**config.mk**
```make
export PLATFORM = ihp-sg13g2
export DESIGN_NAME = wb_select_stage
export DESIGN_NICKNAME = d
export VERILOG_FILES = /design/src/rtl/wb_select_stage.sv
export SDC_FILE = /design/constraint.sdc
export NUM_CORES = 1
export LEC_CHECK = 0
export BUFFER_PORTS_ARGS = -buffer_cell sg13g2_buf_2
export CAP_MARGIN = 10
export CORE_AREA = 20 20 178 181
export DETAILED_ROUTE_END_ITERATION = 8
export DIE_AREA = 0 0 198 201
export HOLD_SLACK_MARGIN = 0.15
export PLACE_DENSITY_LB_ADDON = 0.25
export SKIP_CTS_REPAIR_TIMING = 1
export SYNTH_ARGS = -nofsm -noshare
export SYNTH_HDL_FRONTEND = slang
export SYNTH_SLANG_ARGS = --single-unit
```
**constraint.sdc**
```tcl
create_clock -name clk -period 1.35 [get_ports clk]
set_input_delay 0.2025 -clock clk [delete_from_list [all_inputs] [get_ports clk]]
set_output_delay 0.2025 -clock clk [all_outputs]
set_load 0.03 [all_outputs]
```
**src/rtl/wb_select_stage.sv**
```systemverilog
// Writeback stage: picks the writeback source, extracts/extends load lanes,
// applies the set-condition override and registers the result with stall/flush.
module wb_select_stage #(
    parameter int DATA_W = 32,
    parameter int REG_AW = 5,
    parameter int PC_INC = 4,
    parameter int CNT_W  = 32
) (
    input  logic              clk,
    input  logic              rst_n,
    input  logic              in_valid,
    input  logic              stall,
    input  logic              flush,
    input  logic [2:0]        choose,
    input  logic [1:0]        sel,
    input  logic [1:0]        size,
    input  logic              ld_unsigned,
    input  logic              set,
    input  logic              lower,
    input  logic [DATA_W-1:0] result,
    input  logic [DATA_W-1:0] data,
    input  logic [DATA_W-1:0] pc,
    input  logic [DATA_W-1:0] lo,
    input  logic [DATA_W-1:0] hi,
    input  logic [REG_AW-1:0] rd_in,
    input  logic              we_in,
    output logic              wb_valid,
    output logic              wb_we,
    output logic [REG_AW-1:0] wb_addr,
    output logic [DATA_W-1:0] wb_data,
    output logic              fwd_valid,
    output logic [REG_AW-1:0] fwd_addr,
    output logic [DATA_W-1:0] fwd_data,
    output logic [CNT_W-1:0]  retire_cnt
);

    logic [31:0]       data_lo;
    logic [7:0]        byte_lane;
    logic [15:0]       half_lane;
    logic [31:0]       lane32;
    logic              ext_bit;
    logic [DATA_W-1:0] load_val;
    logic [DATA_W-1:0] link_val;
    logic [DATA_W-1:0] sel_val;

    logic              valid_q, valid_d;
    logic              we_q, we_d;
    logic [REG_AW-1:0] addr_q, addr_d;
    logic [DATA_W-1:0] data_q, data_d;
    logic [CNT_W-1:0]  cnt_q, cnt_d;

    assign data_lo  = data[31:0];
    assign link_val = pc + DATA_W'(PC_INC);

    always_comb begin
        byte_lane = data_lo[{sel, 3'b000} +: 8];
        half_lane = sel[1] ? data_lo[31:16] : data_lo[15:0];
        case (size)
            2'b00:   lane32 = ld_unsigned ? {24'b0, byte_lane}
                                          : {{24{byte_lane[7]}}, byte_lane};
            2'b01:   lane32 = ld_unsigned ? {16'b0, half_lane}
                                          : {{16{half_lane[15]}}, half_lane};
            default: lane32 = data_lo;
        endcase
        // Word loads carry their own sign bit into any bits above 31.
        ext_bit = ~ld_unsigned & lane32[31];
    end

    generate
        if (DATA_W > 32) begin : g_wide
            assign load_val = {{(DATA_W-32){ext_bit}}, lane32};
        end else begin : g_narrow
            assign load_val = lane32;
        end
    endgenerate

    always_comb begin
        case (choose)
            3'd1:    sel_val = load_val;
            3'd2:    sel_val = link_val;
            3'd3:    sel_val = lo;
            3'd4:    sel_val = hi;
            default: sel_val = result;
        endcase
        if (set) begin
            sel_val = {{(DATA_W-1){1'b0}}, lower};
        end
    end

    always_comb begin
        valid_d = valid_q;
        we_d    = we_q;
        addr_d  = addr_q;
        data_d  = data_q;
        cnt_d   = cnt_q;
        if (flush) begin
            // Kill only the valid bit; payload stays put so forwarding muxes stay quiet.
            valid_d = 1'b0;
        end else if (!stall) begin
            valid_d = in_valid;
            we_d    = we_in;
            addr_d  = rd_in;
            data_d  = sel_val;
            if (in_valid) begin
                cnt_d = cnt_q + CNT_W'(1);
            end
        end
    end

    always_ff @(posedge clk or negedge rst_n) begin
        if (!rst_n) begin
            valid_q <= 1'b0;
            we_q    <= 1'b0;
            addr_q  <= '0;
            data_q  <= '0;
            cnt_q   <= '0;
        end else begin
            valid_q <= valid_d;
            we_q    <= we_d;
            addr_q  <= addr_d;
            data_q  <= data_d;
            cnt_q   <= cnt_d;
        end
    end

    assign wb_valid   = valid_q;
    assign wb_we      = valid_q & we_q & (addr_q != '0);
    assign wb_addr    = addr_q;
    assign wb_data    = data_q;
    assign fwd_valid  = wb_we;
    assign fwd_addr   = addr_q;
    assign fwd_data   = data_q;
    assign retire_cnt = cnt_q;

endmodule

```
Word level (Yosys, flattened, before mapping)
Index checks and enable logic that the tools add are counted.
{"block": "word_totals", "in_bits": 181, "reg_bits": 71, "word_cells": 30, "output_inout_bits": 109}
{"block": "classes", "reduce_logical": 4, "bitwise": 4, "n_mux": 8, "shifts": 1, "eq_ne": 6, "add_sub_neg": 2}
{"cell": "$pmux W32 S4", "count": 1}
{"cell": "$mux W32", "count": 3}
{"cell": "$pmux W32 S2", "count": 1}
{"cell": "$add A32 B1 Y32 const B", "count": 1}
{"cell": "$add A32 B3 Y32 const B", "count": 1}
{"cell": "$shiftx A32 B6 Y8", "count": 1}
{"cell": "$mux W16", "count": 1}
{"cell": "$eq A3 B2 Y1 const B", "count": 2}
{"cell": "$reduce_bool A5 Y1", "count": 1}
{"cell": "$eq A3 B1 Y1 const B", "count": 1}
{"cell": "$eq A3 B3 Y1 const B", "count": 1}
{"cell": "$reduce_and A3 Y1", "count": 1}
{"cell": "$and A1 B1 Y1", "count": 2}
{"cell": "$eq A2 B1 Y1 const B", "count": 1}
{"cell": "$logic_not A2 Y1", "count": 1}
{"cell": "$mux W1", "count": 2}
{"cell": "$ne A2 B1 Y1 const B", "count": 1}
{"cell": "$not A1 Y1", "count": 2}
{"cell": "$reduce_and A2 Y1", "count": 1}

Logic depth before layout (Yosys ltp)
Gate-level depths: netlist of run 1.
{"block": "depth", "depth_word": 5, "ltp_mapped": 9, "ltp_nobuf": 6}

Worst setup path after synthesis of run 1
Ideal clock, no wire load.
{"block": "synth_timing", "path_kind": "reg-to-reg", "from": "reg cnt_q[1] (netlist: retire_cnt[1])", "to": "reg cnt_q[22] (netlist: retire_cnt[22])", "path_stages_with_launch": 7, "t_arrival_ns": 1.384, "path_buffers": 0, "setup_time_ns": 0.126, "period_less_slack_ns": 1.510, "t_required_ns": 1.224, "slack_ns": -0.160, "path_cell_list": "dfrbpq_1 -> and4_2 -> nand3_1 -> nor4_2 -> and4_2 -> nand4_1 -> xnor2_1"}
{"block": "synth_between", "elab_chain_len": 1}
{"item": "start, declared", "line": "50", "rtl": "logic [CNT_W-1:0] cnt_q, cnt_d;"}
{"item": "start signal, assigned", "line": "122", "rtl": "cnt_q <= cnt_d;"}
{"item": "$add A32 B1 Y32", "line": "105", "rtl": "cnt_d = cnt_q + CNT_W'(1);"}
Every way passes these cells.
A chain may end at the register's enable or synchronous reset.

Worst setup path after layout of run 1
{"block": "layout_timing", "from": "reg cnt_q[8] (netlist: retire_cnt[8])", "to": "reg cnt_q[31] (netlist: retire_cnt[31])"}
Same word-level chain as after synthesis.

==> impl_metrics.yaml, run 1 <==
critical_path:
  endpoint_kind: "register"
  slowest_delay_ns: 0.21
  critPathKind: "reg -> reg"
  rr_worst_depth: 6
  slowest_stage: "dfrbpq_2"
  critPathTopFamily: "simple AND/OR/NAND/NOR gates"
  start_kind: "register"
  cp_num_buf_inv: 0
  crit_arrival_ns: 1.46
  critPathMaxFanout: 5
  cp.depth: 6
  worstPathCellList: "and4_1 > and4_1 > nand4_1 > nor3_2 > nand4_1 > xnor2_1"
  crit_required_ns: 1.53
pwr:
  powerDensity_nw_per_um2: 538
  power.total_mw: 7.44
  leakagePower_nw: 758
  vdd_drop_max_v: 0.00949
synth:
  ys_types: 30
  synth_top_cell_area_share_pct: 35.6
  ys_ff_latch: 71
  synth_fp_nets: 861
  ys_warn_count: 1
  yosysTopAreaCell: "dfrbpq_1"
  synth_cells: 680
  seq_area_frac_synth_pct: 35.6
  yosys-top-cells-area: "dfrbpq_1 (36%), mux2_1 (6.9%), buf_1 (6.5%), xnor2_1 (6.4%), a221oi_1 (5.9%)"
  synth-main-ff-cell: "dfrbpq_1"
  syn_area_per_cell_um2: 14.4
  netlist_area_um2: 9760
grt:
  antenna_found_initial: 0
  grt_first_pass_wirelength_um: 47600
  overflow: 0
  grt.total_usage_pct: 11.0
  grt_max_degree: 17
  grt_pass1_vias: 6439
hold_path:
  hold_depth: 3
  hold_path_class: "in -> reg"
floorplan:
  core_area_um2: 24400
  start_util_pct: 40.0
  rows: 41
  die_w_um: 198
  die_area_um2: 39800
  die_h_um: 201
  tapCellCount: 0
  io_pins: 290
routing:
  viasPerCell: 6.02
  drtPass1Iterations: 5
  remaining_drc_errors: 0
  ant_nets: 0
  vias: 6340
  drt_wl_total_um: 33900
  drtIter0Drc: 417
  routedWlPerCell_um: 32.1
clock_tree:
  cts_buffers: 17
  htreeDepth: 4
  path_clk_slew_ns: 0.03
  cts_sinks: 71
  clkLatencyLatePin_ns: 0.30
  cts-root-buf: "buf_8"
  cts_tree: "done"
  clock_tree.buffer_depth: 2
timing:
  worst_clock_skew_ns: 0.0133
  worst_slew_pin_slew_ns: 0.303
  fin_crit_sh_pct: 95.5
  hold_ws_ns: 0.148
  min_period_ns: 1.29
  setup_viol: 0
  fmax_mhz: 776
  slew_viol_final: 0
  drv_fanout: 1
  finalHoldViolations: 0
  maxSlewHeadroom_pct: 87.9
  worst_slack_ns: 0.0610
  rsz0062_at_grt: "yes"
flow_run:
  maxCapViolCount: 0
placement:
  dp_hpwl_um: 28900
  place_ws_ns: -0.0927
  gp_congestion: 0.639
  io_buffers: 289
  dp_cells: 1002
final_layout:
  syn2layout_area_growth_pct: 41.8
  fin_util_pct: 56.7
  fin_nets: 1222
  fill_cells: 1363
  drive_above_1_share_pct: 34.0
  antenna_cells: 0
  final-instance-count-excl-fill: 1054
run_status:
  violations: "max-fanout violations"
  status: "finished, violations left"
sequential cells by signal, summed over array words and instances, names as in the netlist:
register,count
fwd_addr,5
fwd_data,32
wb_valid,1
we_q,1
retire_cnt,32
per-layer routing:
metal	part of all wire [%]	GRT usage, %	routed length, um	vias to the layer above
Metal1	-	-	-	3210
Metal2	49	26.2	16700	2923
Metal3	47	18.3	15900	201
Metal5	0.16	0	53	-
Metal4	3.5	0.228	1200	6
metrics by stage:
stage | setup TNS (ns) | instance area (um^2)
after floorplan | -0.0369 | 9790
after global placement | -0.854 | 12700
after detailed placement | -1.02 | 12700
after CTS | 0 | 13600
after global routing | -0.166 | 13800
final | 0 | 13800
cells in the mapped netlist (7+ instances only):
master	number
nor2_1	35
a21oi_1	27
nand3_1	29
nor2b_1	14
xnor2_1	43
dfrbpq_1	71
nand4_1	14
a22oi_1	51
inv_1	17
or3_1	7
mux2_1	37
a221oi_1	40
nand2_1	72
nor3_1	9
a21o_1	12
xor2_1	18
nand2b_1	10
o21ai_1	51
buf_1	88
and2_1	12
area by class of cell:
type	instances	area [um^2]	area share, %
Sequential cell	71	3500	25.3
Multi-Input combinational cell	499	5510	39.8
Timing Repair Buffer	435	3900	28.2
Clock buffer	23	793	5.73
Inverter	17	92.5	0.668
Clock inverter	9	49.0	0.354
tightest hold or removal path, delay by kind of cell:
family,cells,cell delay [ns]
buffers and inverters,1,0.06
XOR/XNOR,1,0.08
AO/OA/AOI/OAI,1,0.06
kinds of logic (layout without fill, tap and decap cells):
logic type	count (synthesis)	count (layout)	synth area share (%)
compound gates	181	181	20.4
xor+xnor	61	61	9.07
buf+inv	110	484	8.10
flops	71	71	35.6
mux	37	37	6.88
simple gates	220	220	19.9
power breakdown:
group	internal [mW]	switching [mW]	total, mW
Sequential	3.13	0.137	3.27
Combinational	0.654	0.890	1.54
Clock	1.84	0.790	2.63
Total	5.62	1.82	7.44
cells in the final DEF, fill, tap and decap left out, types with 3 or more instances in the layout:
| cell | synthesis | routed |
|---|---|---|
| xnor2_1 | 43 | 43 |
| dlygate4sd3_1 | 0 | 11 |
| dfrbpq_1 | 71 | 59 |
| nand3_1 | 29 | 29 |
| nand2b_1 | 10 | 10 |
| and2_1 | 12 | 11 |
| dfrbpq_2 | 0 | 12 |
| mux2_1 | 37 | 37 |
| a221oi_1 | 40 | 40 |
| or3_1 | 7 | 7 |
| buf_8 | 1 | 4 |
| nand4_1 | 14 | 14 |
| a22oi_1 | 51 | 51 |
| a21o_1 | 12 | 12 |
| inv_1 | 17 | 26 |
| buf_1 | 88 | 111 |
| and4_1 | 4 | 4 |
| buf_4 | 0 | 4 |
| buf_16 | 0 | 16 |
| o21ai_1 | 51 | 51 |
| buf_2 | 4 | 312 |
| nor3_1 | 9 | 9 |
| xor2_1 | 18 | 18 |
| nor2b_1 | 14 | 14 |
| nor2_1 | 35 | 33 |
| a21oi_1 | 27 | 27 |
| nor4_1 | 3 | 3 |
| nand2_1 | 72 | 70 |
worst paths after layout:
| path | start | end | slack [ns] |
|---|---|---|---|
| max reg2reg | retire_cnt[8] | retire_cnt[31] | 0.06 |
| min | pc[28] | fwd_data[28] | 0.15 |
| min reg2reg | retire_cnt[31] | retire_cnt[31] | 0.28 |
| max | retire_cnt[8] | retire_cnt[31] | 0.06 |
| min in group asynchronous | rst_n | retire_cnt[16] | 0.52 |
| max in group asynchronous | rst_n | fwd_data[24] | 0.40 |
(Power assumes the default switching activity.)
==> inputs of run 2 (changes only) <==
- CORE_AREA: 20 20 178 181 -> 20 20 163 166
- DIE_AREA: 0 0 198 201 -> 0 0 183 186
- clock period: 1.35 -> 1.2 ns (I/O delays scaled with it)
==> impl_metrics.yaml, run 2 (same netlist as run 1, synthesis figures left out) <==
run_status:
  status: "finished, violations left"
  violations: "max-fanout violations, negative setup slack"
placement:
  gp_congestion: 0.639
  placed_cell_area_um2: 13400
  dp_hpwl_um: 29100
  io_buffers: 289
clock_tree:
  htreeDepth: 4
  clkLatencyLatePin_ns: 0.30
  clock_tree.buffer_depth: 2
  path_clk_slew_ns: 0.03
  cts-root-buf: "buf_8"
  cts_tree: "done"
  cts_buffers: 17
  cts_sinks: 71
pwr:
  leakagePower_nw: 462
  powerDensity_nw_per_um2: 581
  power.total_mw: 8.42
  vdd_drop_max_v: 0.0143
hold_path:
  min_to: "fwd_data[31]"
  hold_depth: 3
  hold_path_class: "in -> reg"
  holdCritStartpoint: "pc[31]"
critical_path:
  slowest_delay_ns: 0.22
  cp_num_buf_inv: 0
  rr_worst_depth: 6
  critPathKind: "reg -> reg"
  r2r-end: "retire_cnt[22]"
  crit_arrival_ns: 1.52
  slowest_stage: "and4_2"
  critPathTopFamily: "simple AND/OR/NAND/NOR gates"
  r2r_setup_slack_ns: -0.15
  critPathMaxFanout: 3
  start_kind: "register"
  r2r-start: "retire_cnt[1]"
  crit_top_cell: "and4_2"
  worstPathCellList: "and4_2 > nand3_1 > nor4_2 > and4_2 > nand4_1 > xnor2_1"
  crit_path_start: "retire_cnt[1]"
  endpoint_kind: "register"
  crit_required_ns: 1.36
floorplan:
  io_pins: 290
  core_area_um2: 19900
  die_w_um: 183
  die_h_um: 186
  tapCellCount: 0
  rows: 37
  die_area_um2: 34000
  start_util_pct: 49.0
routing:
  ant_nets: 0
  vias: 6862
  viasPerCell: 6.18
  remaining_drc_errors: 0
  drtIter0Drc: 500
  routedWlPerCell_um: 31.9
  drt_wl_total_um: 35400
  drtPass1Iterations: 5
timing:
  drv_fanout: 1
  setup_viol: 18
  worst_slew_pin_slew_ns: 0.287
  maxSlewHeadroom_pct: 88.5
  fmax_mhz: 740
  min_period_ns: 1.35
  rsz0062_at_grt: "yes"
  fin_crit_sh_pct: 113
  slew_viol_final: 0
  worst_slack_ns: -0.152
  hold_ws_ns: 0.135
  finalHoldViolations: 0
  worst_clock_skew_ns: 0.0113
grt:
  grt_pass1_vias: 6664
  grt_first_pass_wirelength_um: 49000
  antenna_found_initial: 0
  overflow: 0
  grt.total_usage_pct: 13.1
  grt_max_degree: 17
final_layout:
  final_cell_mix: "buf_2 (321), buf_1 (144), nand2_1 (68), dfrbpq_1 (58)"
  drive_above_1_share_pct: 34.7
  fin_util_pct: 72.7
  final_area_um2: 14500
  syn2layout_area_growth_pct: 48.4
  antenna_cells: 0
  final_common_cell: "buf_2"
  fin_nets: 1279
flow_run:
  maxCapViolCount: 0
-- run 2: metrics by stage --
step | setup slack [ns] | TNS (ns) | instances
2_1_floorplan | -0.186 | -1.23 | 680
3_3_place_gp | -0.117 | -3.28 | 1059
3_5_place_dp | -0.162 | -5.24 | 1060
4_1_cts | -0.163 | -1.14 | 1092
5_1_grt | -0.252 | -3.08 | 1111
6_report | -0.152 | -1.29 | 1111
-- run 2: worst max-delay path by stage --
stage / endpoint / cells after the start
2_1_floorplan: retire_cnt[22] / 6
3_3_place_gp: fwd_data[13] / 9
3_5_place_dp: fwd_data[21] / 8
4_1_cts: retire_cnt[22] / 6
5_1_grt: retire_cnt[22] / 6
6_report: retire_cnt[22] / 6
-- run 2: report_power, final --
group / internal (mW) / switching (mW)
Combinational: 0.765 / 1.05
Clock: 2.07 / 0.884
Sequential: 3.52 / 0.127
-- run 2: metal layers --
metal | wire length, um | global-route usage (%) | up-vias
Metal5 | 72 | 0.0823 | -
Metal4 | 2140 | 0.457 | 9
Metal3 | 15700 | 20.9 | 303
Metal2 | 17500 | 32.2 | 3228
Metal1 | - | - | 3322
-- run 2: cell type report --
| cell class | instances | area [um^2] |
|---|---|---|
| inverters | 17 | 92.5 |
| fillers | 923 | 5450 |
| clock inverters | 9 | 49.0 |
| repair buffers | 492 | 4530 |
| multi-input cells | 499 | 5530 |
| flip-flops and latches | 71 | 3500 |
| clock buffers | 23 | 793 |
-- run 2: worst register-to-register path: stages (launching register included) --
cell	delay, ns
dfrbpq_2	0.18
and4_2	0.21
nand3_1	0.13
nor4_2	0.16
and4_2	0.23
nand4_1	0.15
xnor2_1	0.16
